--- src/rtl/scoreboard_pkg.sv ---
// Shared types and helpers for the N-player scoreboard core.
// Latency: n/a (declarations only).
// Backpressure: n/a.
package scoreboard_pkg;

    // Game FSM encoding, kept as a 1-bit vector so legacy code can compare raw bits.
    typedef enum logic [0:0] {
        ST_PLAY      = 1'b0,
        ST_GAME_OVER = 1'b1
    } state_e;

    // Width of the winner index: max(1, clog2(n)).
    function automatic int winner_width(input int n);
        if (n <= 2) begin
            return 1;
        end
        return $clog2(n);
    endfunction

endpackage

--- src/rtl/scoreboard_press_channel.sv ---
// One button channel: 2-flop sync, debounce, short/long press classifier.
// Latency: raw edge to debounced level 2 + DEBOUNCE_CYCLES; pulses combinational from registers.
// Backpressure: none; exactly one short or long pulse per accepted hold.
module scoreboard_press_channel #(
    parameter int DEBOUNCE_CYCLES = 50000,
    parameter int LONG_CYCLES     = 25000000
) (
    input  logic clk_i,
    input  logic rst_i,
    input  logic btn_i,
    output logic press_short_o,
    output logic press_long_o
);

    localparam int DW = $clog2(DEBOUNCE_CYCLES + 1);
    localparam int HW = $clog2(LONG_CYCLES + 1);
    localparam logic [DW-1:0] DB_LAST   = DW'(DEBOUNCE_CYCLES - 1);
    localparam logic [HW-1:0] HOLD_LAST = HW'(LONG_CYCLES - 1);
    localparam logic [HW-1:0] HOLD_MAX  = HW'(LONG_CYCLES);

    logic [1:0]    sync_q;
    logic          db_q, db_d;
    logic [DW-1:0] db_cnt_q, db_cnt_d;
    logic [1:0]    settle_q;
    logic          armed_q, armed_d;
    logic          active_q, active_d;
    logic [HW-1:0] hold_q, hold_d;

    logic mismatch, flip, rise, fall;

    // Debounce edge detection and press classification from registered state.
    always_comb begin
        mismatch      = sync_q[1] ^ db_q;
        flip          = mismatch && (db_cnt_q == DB_LAST);
        rise          = flip && !db_q;
        fall          = flip && db_q;
        press_long_o  = active_q && db_q && (hold_q == HOLD_LAST);
        // A release in the same cycle the long pulse fires is covered by that long pulse.
        press_short_o = fall && active_q && (hold_q < HOLD_LAST);
    end

    // Next-state for debouncer, arming and hold counter.
    always_comb begin
        db_cnt_d = '0;
        if (mismatch && !flip) begin
            db_cnt_d = db_cnt_q + 1'b1;
        end
        db_d = flip ? ~db_q : db_q;

        // Only arm once the synchroniser carries the real pin level and shows it released,
        // so a button held across reset never yields a pulse.
        armed_d = armed_q | (settle_q[1] & ~sync_q[1]);

        active_d = active_q;
        if (rise) begin
            active_d = armed_q;
        end else if (fall) begin
            active_d = 1'b0;
        end

        hold_d = hold_q;
        if (!db_q || fall) begin
            hold_d = '0;
        end else if (active_q && (hold_q != HOLD_MAX)) begin
            hold_d = hold_q + 1'b1;
        end
    end

    // State registers; reset reads the button as released.
    always_ff @(posedge clk_i or posedge rst_i) begin
        if (rst_i) begin
            sync_q   <= '0;
            db_q     <= 1'b0;
            db_cnt_q <= '0;
            settle_q <= '0;
            armed_q  <= 1'b0;
            active_q <= 1'b0;
            hold_q   <= '0;
        end else begin
            sync_q   <= {sync_q[0], btn_i};
            db_q     <= db_d;
            db_cnt_q <= db_cnt_d;
            settle_q <= {settle_q[0], 1'b1};
            armed_q  <= armed_d;
            active_q <= active_d;
            hold_q   <= hold_d;
        end
    end

endmodule

--- src/rtl/scoreboard_multi_controller.sv ---
// N-player scoreboard: per-channel press classifiers, score registers, win check, PLAY/GAME_OVER FSM.
// Latency: press pulse T -> score/score_evt at T+1 -> game_over/winner at T+2.
// Backpressure: none; every press pulse is applied or ignored in its own cycle.
module scoreboard_multi_controller
    import scoreboard_pkg::*;
#(
    parameter int NUM_PLAYERS     = 2,
    parameter int SCORE_W         = 8,
    parameter int MAX_SCORE       = 99,
    parameter int WIN_SCORE       = 21,
    parameter int WIN_MARGIN      = 2,
    parameter int DEBOUNCE_CYCLES = 50000,
    parameter int LONG_CYCLES     = 25000000,
    localparam int WINNER_W       = winner_width(NUM_PLAYERS)
) (
    input  logic                           clk_i,
    input  logic                           rst_i,
    input  logic [NUM_PLAYERS-1:0]         btn_i,
    input  logic                           new_game_i,
    output logic [NUM_PLAYERS*SCORE_W-1:0] score_o,
    output logic [NUM_PLAYERS-1:0]         score_evt_o,
    output logic                           game_over_o,
    output logic [WINNER_W-1:0]            winner_o
);

    localparam logic [SCORE_W:0] MAX_X    = (SCORE_W+1)'(MAX_SCORE);
    localparam logic [SCORE_W:0] WIN_X    = (SCORE_W+1)'(WIN_SCORE);
    localparam logic [SCORE_W:0] MARGIN_X = (SCORE_W+1)'(WIN_MARGIN);
    localparam logic [SCORE_W:0] ONE_X    = (SCORE_W+1)'(1);

    logic [NUM_PLAYERS-1:0] short_w, long_w;
    logic [SCORE_W-1:0]     score_q [NUM_PLAYERS];
    logic [SCORE_W-1:0]     score_d [NUM_PLAYERS];
    logic [NUM_PLAYERS-1:0] evt_q, evt_d;
    state_e                 state_q, state_d;
    logic [WINNER_W-1:0]    winner_q, winner_d;

    logic [NUM_PLAYERS-1:0] win_vec;
    logic [WINNER_W-1:0]    win_idx;
    logic [SCORE_W:0]       sum_x;

    for (genvar g = 0; g < NUM_PLAYERS; g++) begin : g_ch
        scoreboard_press_channel #(
            .DEBOUNCE_CYCLES(DEBOUNCE_CYCLES),
            .LONG_CYCLES    (LONG_CYCLES)
        ) u_ch (
            .clk_i        (clk_i),
            .rst_i        (rst_i),
            .btn_i        (btn_i[g]),
            .press_short_o(short_w[g]),
            .press_long_o (long_w[g])
        );
        assign score_o[g*SCORE_W +: SCORE_W] = score_q[g];
    end

    assign score_evt_o = evt_q;
    assign game_over_o = (state_q == ST_GAME_OVER);
    assign winner_o    = winner_q;

    // Win comparator array on registered scores; lowest winning index is selected.
    always_comb begin
        win_idx = '0;
        for (int i = 0; i < NUM_PLAYERS; i++) begin
            win_vec[i] = ({1'b0, score_q[i]} >= WIN_X);
            for (int j = 0; j < NUM_PLAYERS; j++) begin
                if ((j != i) && ({1'b0, score_q[i]} < ({1'b0, score_q[j]} + MARGIN_X))) begin
                    win_vec[i] = 1'b0;
                end
            end
        end
        for (int i = NUM_PLAYERS - 1; i >= 0; i--) begin
            if (win_vec[i]) begin
                win_idx = WINNER_W'(i);
            end
        end
    end

    // Score updates and FSM transitions; new_game_i overrides any press in the same cycle.
    always_comb begin
        state_d  = state_q;
        winner_d = winner_q;
        sum_x    = '0;
        for (int i = 0; i < NUM_PLAYERS; i++) begin
            score_d[i] = score_q[i];
        end

        if (new_game_i) begin
            state_d  = ST_PLAY;
            winner_d = '0;
            for (int i = 0; i < NUM_PLAYERS; i++) begin
                score_d[i] = '0;
            end
        end else if (state_q == ST_PLAY) begin
            for (int i = 0; i < NUM_PLAYERS; i++) begin
                if (short_w[i]) begin
                    sum_x      = {1'b0, score_q[i]} + ONE_X;
                    score_d[i] = (sum_x > MAX_X) ? MAX_X[SCORE_W-1:0] : sum_x[SCORE_W-1:0];
                end else if (long_w[i] && (score_q[i] != '0)) begin
                    score_d[i] = score_q[i] - 1'b1;
                end
            end
            if (|win_vec) begin
                state_d  = ST_GAME_OVER;
                winner_d = win_idx;
            end
        end else begin
            // Frozen; only a long press on any channel starts a new game.
            if (|long_w) begin
                state_d  = ST_PLAY;
                winner_d = '0;
                for (int i = 0; i < NUM_PLAYERS; i++) begin
                    score_d[i] = '0;
                end
            end
        end

        for (int i = 0; i < NUM_PLAYERS; i++) begin
            evt_d[i] = (score_d[i] != score_q[i]);
        end
    end

    // Score, event, FSM and winner registers.
    always_ff @(posedge clk_i or posedge rst_i) begin
        if (rst_i) begin
            for (int i = 0; i < NUM_PLAYERS; i++) begin
                score_q[i] <= '0;
            end
            evt_q    <= '0;
            state_q  <= ST_PLAY;
            winner_q <= '0;
        end else begin
            for (int i = 0; i < NUM_PLAYERS; i++) begin
                score_q[i] <= score_d[i];
            end
            evt_q    <= evt_d;
            state_q  <= state_d;
            winner_q <= winner_d;
        end
    end

endmodule

--- config.mk ---
export PLATFORM = ihp-sg13g2
export DESIGN_NAME = scoreboard_multi_controller
export DESIGN_NICKNAME = d
export VERILOG_FILES = /design/src/rtl/scoreboard_pkg.sv /design/src/rtl/scoreboard_press_channel.sv /design/src/rtl/scoreboard_multi_controller.sv
export SDC_FILE = /design/constraint.sdc
export NUM_CORES = 1
export LEC_CHECK = 0
export BUFFER_PORTS_ARGS = -buffer_cell sg13g2_buf_2
export CORE_MARGIN = 35
export CORE_UTILIZATION = 55
export CTS_BUF_LIST = sg13g2_buf_4
export CTS_CLUSTER_SIZE = 6
export DETAILED_ROUTE_END_ITERATION = 12
export GPL_TIMING_DRIVEN = 0
export PLACE_DENSITY = 0.81
export SLEW_MARGIN = 20
export SYNTH_ARGS = -nofsm -noshare
export SYNTH_HDL_FRONTEND = slang
export SYNTH_HIERARCHICAL = 1
export SYNTH_SLANG_ARGS = --single-unit
--- constraint.sdc ---
create_clock -name clk_i -period 6.5 [get_ports clk_i]
set_clock_uncertainty 0.2 [all_clocks]
set_input_delay 1.3 -clock clk_i [delete_from_list [all_inputs] [get_ports clk_i]]
set_output_delay 1.3 -clock clk_i [all_outputs]
set_load 0.02 [all_outputs]
==> results_dict.tcl, run 1 <==
set metrics [dict create \
    outcome "finished, violations left" \
    failed_checks "max-fanout violations" \
    synth_area_per_cell_um2 15.46 \
    wl_per_cell_um 24.36 \
    finalSetupTns_ns 0 \
    dieArea_um2 49860 \
    wl_um 23780 \
    min_path_type "reg2reg" \
    finalCritPeriodShare_pct 40.91 \
    metal3_wirelength_um 10210 \
    worst_pin_slew_ns 0.3787 \
    path_common_cell "o21ai_1" \
    synthesis.instances 836 \
    num_antenna_cells 0 \
    cts_buffer_depth 3 \
    setup_slack_ns 3.841 \
    grt_antenna_before_repair 0 \
    dr.pass1.iters 5 \
    dpl_cell_area_um2 13510 \
    grt_max_degree 17 \
    critPathMaxFanout 8 \
    num_vias 6394 \
    dp.cells 911 \
    root_buffer "buf_4" \
    rows 39 \
    stdcell_area_um2 14350 \
    arrival_ns 2.71 \
    slowest_delay_ns 0.29 \
    synth_area_um2 12920 \
    area_delta_synth_final_pct 11.05 \
    drv_fanout 1 \
    nWellTaps 0 \
    grt_use_total_pct 6.238 \
    ios 25 \
    path_class "reg2reg" \
    ant_nets 0 \
    wl_metal2_um 11990 \
    max_freq_ghz 0.3760 \
    fin_cells 976 \
    synth_top_cells_by_area "dfrbpq_1 44%, nor2_1 6.5%, xor2_1 6.3%, o21ai_1 4.4%, nand2_1 4.1%" \
    h-tree-depth 5 \
    finalSetupViolCount 0 \
    synthDistinctLibCells 39 \
    layout.nets 971 \
    drc 0 \
    utilization_pct 63.58 \
    core_area_um2 22570 \
    gp_congestion 0.5041 \
    max_slew_margin_pct 84.90 \
    cp-end-kind "flop" \
    die_x_um 223.3 \
    tritoncts "built" \
    pre_cts_ws_ns 3.549 \
    grt_pass1_wl_um 38390 \
    port_buffers 23 \
    max-vdd-ir-drop_uv 1559 \
    critical_path.cell_chain "nor4_1 -> nand2_1 -> o21ai_1 -> a21oi_1 -> nor3_1 -> nor2b_1 -> and3_1 -> buf_2 -> buf_1 -> a221oi_1 -> a21o_1 -> o21ai_1 -> nor2_1 -> o21ai_1 -> nand3_1" \
    clock_latency_ns 0.40 \
    cp.required_ns 6.55 \
    via_per_inst 6.551 \
    grt_pass1_vias 6320 \
    wl_metal4_um 1524 \
    ys_ff_latch 116 \
    grt_setup_unrepaired "false" \
    fp.dieH_um 223.3 \
    yosysSeqAreaShare_pct 43.97 \
    synth_top_area_share_pct 43.97 \
    synth_top_area_cell "dfrbpq_1" \
    cts.clk_slew.worst_paths_ns 0.04 \
    power_density_nw_per_um2 107.4 \
    start_util_pct 57.25 \
    cts.sinks 116 \
    power_leakage_uw 0.5781 \
    synth_nets 841 \
    hpwl_um 17610 \
    drtIter0Drc 399 \
    slew_viol_final 0 \
    cts_buffers 49 \
    synth_warnings 5 \
    fin_crit_ns 2.659 \
    layout-drive-gt1-share_pct 12.81 \
    cp_slowest_cell "nor4_1" \
    grt-ovfl-total 0 \
    hold_viol 0 \
    cap_violations 0 \
    start_kind "flop" \
]
==> per-stage QoR <==
stage / hold slack (ns) / total power [uW]
2_1_floorplan: -0.01642 / 1044
3_5_place_dp: -0.01578 / 1069
4_1_cts: 0.09358 / 1549
3_3_place_gp: -0.01590 / 1064
6_report: 0.09325 / 1541
5_1_grt: 0.1087 / 1596
==> layout by cell type, fill, tap and decap left out, types with 9 or more instances in the layout <==
cell type	instances
buf_8	12
buf_2	34
nand2_1	73
a22oi_1	9
nor3_1	27
and4_1	14
nand3_1	50
xnor2_1	29
xor2_1	56
and2_1	17
nor4_1	16
nor2_1	115
a21o_1	13
nand4_1	33
dfrbpq_1	116
o21ai_1	62
a21oi_1	45
buf_4	52
a221oi_1	9
nand2b_1	21
inv_1	48
buf_1	65
==> cell type report <==
cell class | count | area (um2)
clock inverters | 12 | 65.32
repair buffers | 79 | 651.4
inverters | 38 | 210.5
tie cells | 2 | 14.52
clock buffers | 49 | 711.2
flip-flops and latches | 116 | 5683
fillers | 1204 | 8221
multi-input cells | 639 | 6405
plain buffers | 41 | 611.5
==> metal layers <==
metal / vias to the layer above / global-route usage (%) / part of all wire, %
Metal5: - / 0 / 0.23
Metal4: 9 / 0.2714 / 6.4
Metal3: 262 / 9.720 / 43
Metal2: 2874 / 15.59 / 50
Metal1: 3249 / - / -
==> flip-flops by register name (all words and copies together), names as in the netlist, 2 cells and up <==
signal and flops:
g_ch.u_ch/hold_q 50, g_ch.u_ch/db_cnt_q 32, score_o 16, g_ch.u_ch/settle_q 4, g_ch.u_ch/sync_q 4, g_ch.u_ch/active_q 2, g_ch.u_ch/armed_q 2, g_ch.u_ch/db_q 2
score_evt_o 2
==> path summary, 6_finish.rpt <==
check / startpoint / to / slack [ns] / cells after the start
min in group asynchronous: rst_i / g_ch[1].u_ch/hold_q[9] / 0.97 / 2
worst max-delay path: g_ch[0].u_ch/hold_q[7] / score_evt_o[0] / 3.84 / 15
max in group asynchronous: rst_i / g_ch[1].u_ch/db_cnt_q[12] / 4.42 / 5
worst min register to register: g_ch[1].u_ch/armed_q / g_ch[1].u_ch/armed_q / 0.09 / 1
worst max register to register: g_ch[0].u_ch/hold_q[7] / score_evt_o[0] / 3.84 / 15
worst min-delay path: g_ch[1].u_ch/armed_q / g_ch[1].u_ch/armed_q / 0.09 / 1
==> cell families (layout without fill, tap and decap cells) <==
kind of cell / after synthesis / count (layout) / share of synthesized area [%]
AO/OA/AOI/OAI: 139 / 139 / 10.67
XOR/XNOR: 85 / 85 / 9.547
buffers and inverters: 79 / 219 / 6.360
flip-flops: 116 / 116 / 43.97
multiplexers: 1 / 1 / 0.1404
other: 2 / 2 / 0.1123
AND/OR/NAND/NOR: 414 / 414 / 29.20
==> critical path: cells and delay by family (launching register included) <==
kind	cells	cell delay, ns
AOI/OAI and AO/OA	6	0.59
DFF	1	0.22
and+or+nand+nor	7	1.27
buffers and inverters	2	0.23
==> power breakdown <==
part / switching (uW) / total, uW / internal [uW]
Clock: 200 / 480 / 279
Combinational: 51.3 / 83.4 / 32.0
Sequential: 5.08 / 978 / 973
Total: 256 / 1540 / 1280
==> cell usage after synthesis (all sizes together) <==
library cell  instances
xor2                 56
or3                   3
nand3b                2
a21o                 13
and2                 17
nand4                33
nor2                122
nand2b               22
buf                  41
a22oi                 9
dfrbpq              116
nand2                73
a21oi                46
o21ai                62
nor4                 23
inv                  38
or2                   5
xnor2                29
and4                 14
a221oi                9
nor2b                11
and3                  8
or4                   2
nor3                 29
tiehi                 2
nand3                50
mux2                  1
==> what timing repair did <==
action | 4_1_cts | 5_1_grt
endpoints found under the hold margin | 4 | 0
setup buffers | 0 | 0
gates resized for setup | 0 | 0
hold buffers | 4 | 0
Note: power is estimated with default switching activity, not from simulation.
==> run 2, diff against run 1 <==
- PLACE_DENSITY: 0.81 -> 0.84
- clock period: 6.5 -> 2.15 ns (I/O delays scaled with it)
==> results_dict.tcl, run 2 (synthesis results as in run 1) <==
set metrics [dict create \
    outcome "finished, violations left" \
    failed_checks "max-fanout violations, negative setup slack" \
    hold_viol 0 \
    holdWs_ns 0.08637 \
    dieArea_um2 49860 \
    grt_setup_unrepaired "true" \
    ant_nets 0 \
    start_util_pct 57.25 \
    fin_crit_ns 2.152 \
    area_delta_synth_final_pct 17.51 \
    grt_pass1_vias 6377 \
    grt_pass1_wl_um 39380 \
    power_density_nw_per_um2 308.0 \
    rows 39 \
    critPathMaxFanout 6 \
    drc 0 \
    top_register "g_ch.u_ch/hold_q" \
    wl_per_cell_um 24.54 \
    fin_cells 1045 \
    setup_slack_ns -0.002319 \
    min_path_type "reg2reg" \
    start_kind "flop" \
    num_antenna_cells 0 \
    regArea_um2 5714 \
    dp.cells 910 \
    reg2reg_depth 13 \
    cts.clk_slew.worst_paths_ns 0.04 \
    power_leakage_uw 0.5559 \
    drtIter0Drc 492 \
    finalCritPeriodShare_pct 100.1 \
    final_common_cell "buf_1" \
    layout_common_cells "116 x buf_1, 109 x nor2_1, 99 x dfrbpq_1" \
    max_slew_margin_pct 85.02 \
    finalSetupViolCount 1 \
    arrival_ns 2.18 \
    layout-drive-gt1-share_pct 18.18 \
    cts_buffers 49 \
    cts.sinks 116 \
    cp.required_ns 2.17 \
    dr.pass1.iters 5 \
    clock_latency_ns 0.38 \
    nWellTaps 0 \
    via_per_inst 6.531 \
    port_buffers 23 \
    hold_depth 1 \
    fp.dieH_um 223.3 \
    n_fill_cell 1061 \
    startpoint "g_ch[1].u_ch/hold_q[7]" \
    wl_um 25640 \
    cp-end-kind "flop" \
    pre_cts_ws_ns -0.5051 \
    h-tree-depth 5 \
    grt_antenna_before_repair 0 \
    hpwl_um 17630 \
    cap_violations 0 \
    grt-ovfl-total 0 \
    core_area_um2 22570 \
    multi_input_area_um2 6588 \
    worst_pin_slew_ns 0.3756 \
    root_buffer "buf_4" \
    grt_max_degree 17 \
    gp_congestion 0.5032 \
    max_freq_ghz 0.4646 \
    max-vdd-ir-drop_uv 3037 \
    slew_viol_final 0 \
    cts_buffer_depth 3 \
    largest_reg_flops 50 \
    rr_startpoint "g_ch[1].u_ch/hold_q[7]" \
    layout.nets 1040 \
    num_vias 6825 \
    tritoncts "built" \
    worstHoldStart "g_ch[1].u_ch/armed_q" \
    die_x_um 223.3 \
    ios 25 \
    drv_fanout 1 \
    path_class "reg2reg" \
    grt_use_total_pct 6.391 \
]
run 2: final timing paths:
kind                                           to  slack, ns
setup / recovery                   score_evt_o[1]     -0.002
hold / removal               g_ch[1].u_ch/armed_q       0.09
setup reg to reg                   score_evt_o[1]     -0.002
hold reg to reg              g_ch[1].u_ch/armed_q       0.09
max in group asynchronous  g_ch[1].u_ch/hold_q[4]       0.87
min in group asynchronous  g_ch[0].u_ch/hold_q[5]       0.25
run 2: per-layer routing:
| metal | routed length, um | track usage (%) | up-vias |
|---|---|---|---|
| Metal1 | - | - | 3392 |
| Metal2 | 13120 | 15.95 | 3100 |
| Metal3 | 10680 | 10.07 | 327 |
| Metal4 | 1808 | 0.1612 | 6 |
| Metal5 | 25 | 0 | - |
run 2: power by group:
| part | internal, uW | switching, uW | total (uW) |
|---|---|---|---|
| sequential | 2940 | 16.5 | 2960 |
| clock | 845 | 607 | 1450 |
| combinational | 104 | 162 | 267 |
| total | 3890 | 786 | 4680 |
run 2: timing repair:
item,CTS,global route
endpoints found under the hold margin,6,0
hold buffers,6,0
gates resized for setup,28,43
setup buffers,13,59
endpoints found under the setup margin,15,8
pin swaps,15,35
run 2: final cells by class:
type / instances / share of cell area (%)
repair buffers: 151 / 8.423
tie cells: 2 / 0.09558
clock buffers: 49 / 4.683
flip-flops and latches: 116 / 37.62
inverters: 38 / 1.470
plain buffers: 38 / 3.895
clock inverters: 12 / 0.4301
multi-input cells: 639 / 43.38
run 2: per-stage QoR:
step / cell area [um2] / setup TNS (ns) / power, uW / utilization (%)
after floorplan: 12920 / 0 / 3156 / -
after global placement: 13130 / -1.098 / 3216 / 58.18
after detailed placement: 13500 / -2.586 / 3233 / 59.82
after CTS: 14620 / 0 / 4679 / 64.75
after global routing: 15190 / -1.053 / 4841 / 67.28
final: 15190 / -0.002319 / 4677 / 67.28
run 2: worst max-delay path, stage by stage, from the launching register on:
cell and delay, ns:
dfrbpq_2 0.22, nor4_2 0.19, buf_1 0.12, buf_1 0.08, and2_1 0.09, and4_2 0.21
nand2_1 0.08, or4_1 0.20, a21oi_1 0.09, o21ai_1 0.09, a22oi_1 0.13, o21ai_1 0.07
nand2_1 0.07, nand4_1 0.16
==> run 3, diff against run 2 <==
- TNS_END_PERCENT: default -> 10
==> results_dict.tcl, run 3 (synthesis results as in run 1) <==
set metrics [dict create \
    outcome "finished, violations left" \
    failed_checks "max-fanout violations, negative setup slack" \
    wl_per_cell_um 24.64 \
    cts.sinks 116 \
    area_delta_synth_final_pct 16.06 \
    cp_slowest_cell "and4_2" \
    dieArea_um2 49860 \
    wl_um 25310 \
    cp_num_cells 12 \
    grt_use_total_pct 6.364 \
    clock_latency_ns 0.38 \
    layout.nets 1022 \
    hold-path-endpoint "g_ch[1].u_ch/armed_q" \
    worst_pin_slew_ns 0.3876 \
    finalSetupTns_ns -0.03361 \
    cp.required_ns 2.17 \
    gp_congestion 0.5032 \
    nWellTaps 0 \
    stdcell_area_um2 15000 \
    total_power_uw 4673 \
    num_vias 6782 \
    layout_common_cells "110 x nor2_1, 106 x dfrbpq_1, 101 x buf_1" \
    utilization_pct 66.45 \
    ant_nets 0 \
    ios 25 \
    cts_buffer_depth 3 \
    grt_antenna_before_repair 0 \
    cts.clk_slew.worst_paths_ns 0.04 \
    metal3_wirelength_um 10590 \
    die_x_um 223.3 \
    power_density_nw_per_um2 311.5 \
    grt_max_degree 17 \
    drc 0 \
    num_antenna_cells 0 \
    fp.dieH_um 223.3 \
    max_freq_ghz 0.4580 \
    hpwl_um 17630 \
    tritoncts "built" \
    h-tree-depth 5 \
    top_register "g_ch.u_ch/hold_q" \
    cp-end-kind "flop" \
    start_util_pct 57.25 \
    cts_buffers 49 \
    worstHoldStart "g_ch[1].u_ch/armed_q" \
    critical_path.cell_chain "and4_1 -> and4_1 -> and3_1 -> and4_2 -> nand2_1 -> or4_1 -> a21oi_1 -> o21ai_1 -> a22oi_1 -> o21ai_1 -> nand2_1 -> nand4_1" \
    min_path_type "reg2reg" \
    multi_input_area_um2 6586 \
    wl_metal4_um 1769 \
    max_slew_margin_pct 84.54 \
    grt_pass1_wl_um 39230 \
    slowest_delay_ns 0.23 \
    n_fill_cell 1072 \
    path_class "reg2reg" \
    fin_crit_ns 2.184 \
    grt-ovfl-total 0 \
    grt_setup_unrepaired "true" \
    dp.cells 910 \
    setup_slack_ns -0.03361 \
    via_per_inst 6.604 \
    critPathMaxFanout 5 \
    final_common_cell "nor2_1" \
    start_kind "flop" \
    regToRegEndpoint "score_evt_o[1]" \
    finalSetupViolCount 1 \
    reg2reg_depth 12 \
    rows 39 \
    grt_pass1_vias 6360 \
    port_buffers 23 \
    cap_violations 0 \
    hold_depth 1 \
    wl_metal2_um 12880 \
    power_leakage_uw 0.5644 \
    drtIter0Drc 479 \
    critPathBufInv 0 \
    arrival_ns 2.21 \
    core_area_um2 22570 \
    layout-drive-gt1-share_pct 17.23 \
    fin_cells 1027 \
    slew_viol_final 0 \
    max-vdd-ir-drop_uv 2913 \
    regArea_um2 5701 \
    ff2ff_setup_slack_ns -0.03 \
    cpLargestDelayFamily "simple AND/OR/NAND/NOR gates" \
    rr_startpoint "g_ch[1].u_ch/hold_q[19]" \
    root_buffer "buf_4" \
    dpl_cell_area_um2 13500 \
    drv_fanout 1 \
    dr.pass1.iters 5 \
    largest_reg_flops 50 \
    finalCritPeriodShare_pct 101.6 \
    hold_viol 0 \
]
## run 3: layout make-up
| class | count | area share (%) |
|---|---|---|
| clock inverters | 12 | 0.4355 |
| plain buffers | 38 | 3.943 |
| inverters | 38 | 1.439 |
| flip-flops and latches | 116 | 38.01 |
| multi-input cells | 639 | 43.91 |
| tie cells | 2 | 0.09677 |
| clock buffers | 49 | 4.742 |
| repair buffers | 133 | 7.427 |
## run 3: worst max-delay path by stage
stage	startpoint	end	slack [ns]
floorplan	g_ch[0].u_ch/hold_q[7]	score_evt_o[0]	0.06
global placement	g_ch[0].u_ch/hold_q[7]	score_evt_o[0]	-0.37
detailed placement	g_ch[0].u_ch/db_q	score_evt_o[0]	-0.51
CTS	g_ch[0].u_ch/db_cnt_q[8]	score_evt_o[0]	-0.01
global route	g_ch[1].u_ch/hold_q[22]	score_evt_o[1]	-0.12
finish	g_ch[1].u_ch/hold_q[19]	score_evt_o[1]	-0.03
## run 3: report_power, final
| part | switching, uW | internal [uW] |
|---|---|---|
| combinational | 162 | 102 |
| sequential | 16.1 | 2940 |
| clock | 605 | 845 |
## run 3: stage by stage
| stage | hold slack (ns) | worst slack (ns) |
|---|---|---|
| after CTS | 0.08932 | -0.01440 |
| after floorplan | -0.01642 | 0.06477 |
| after detailed placement | -0.01578 | -0.5051 |
| final | 0.08646 | -0.03361 |
| after global routing | 0.09983 | -0.1216 |
| after global placement | -0.01594 | -0.3674 |
## run 3: per-layer routing
layer   track usage, %  share of wire [%]
Metal2           15.89                 51
Metal3           10.02                 42
Metal4          0.1612                7.0
Metal5               0               0.27
## run 3: repair_timing
action / 4_1_cts / 5_1_grt
resized for setup: 26 / 32
pin swaps: 15 / 29
setup buffers: 11 / 43
setup endpoints to repair: 15 / 10
endpoints found under the hold margin: 6 / 0
hold buffers: 6 / 0
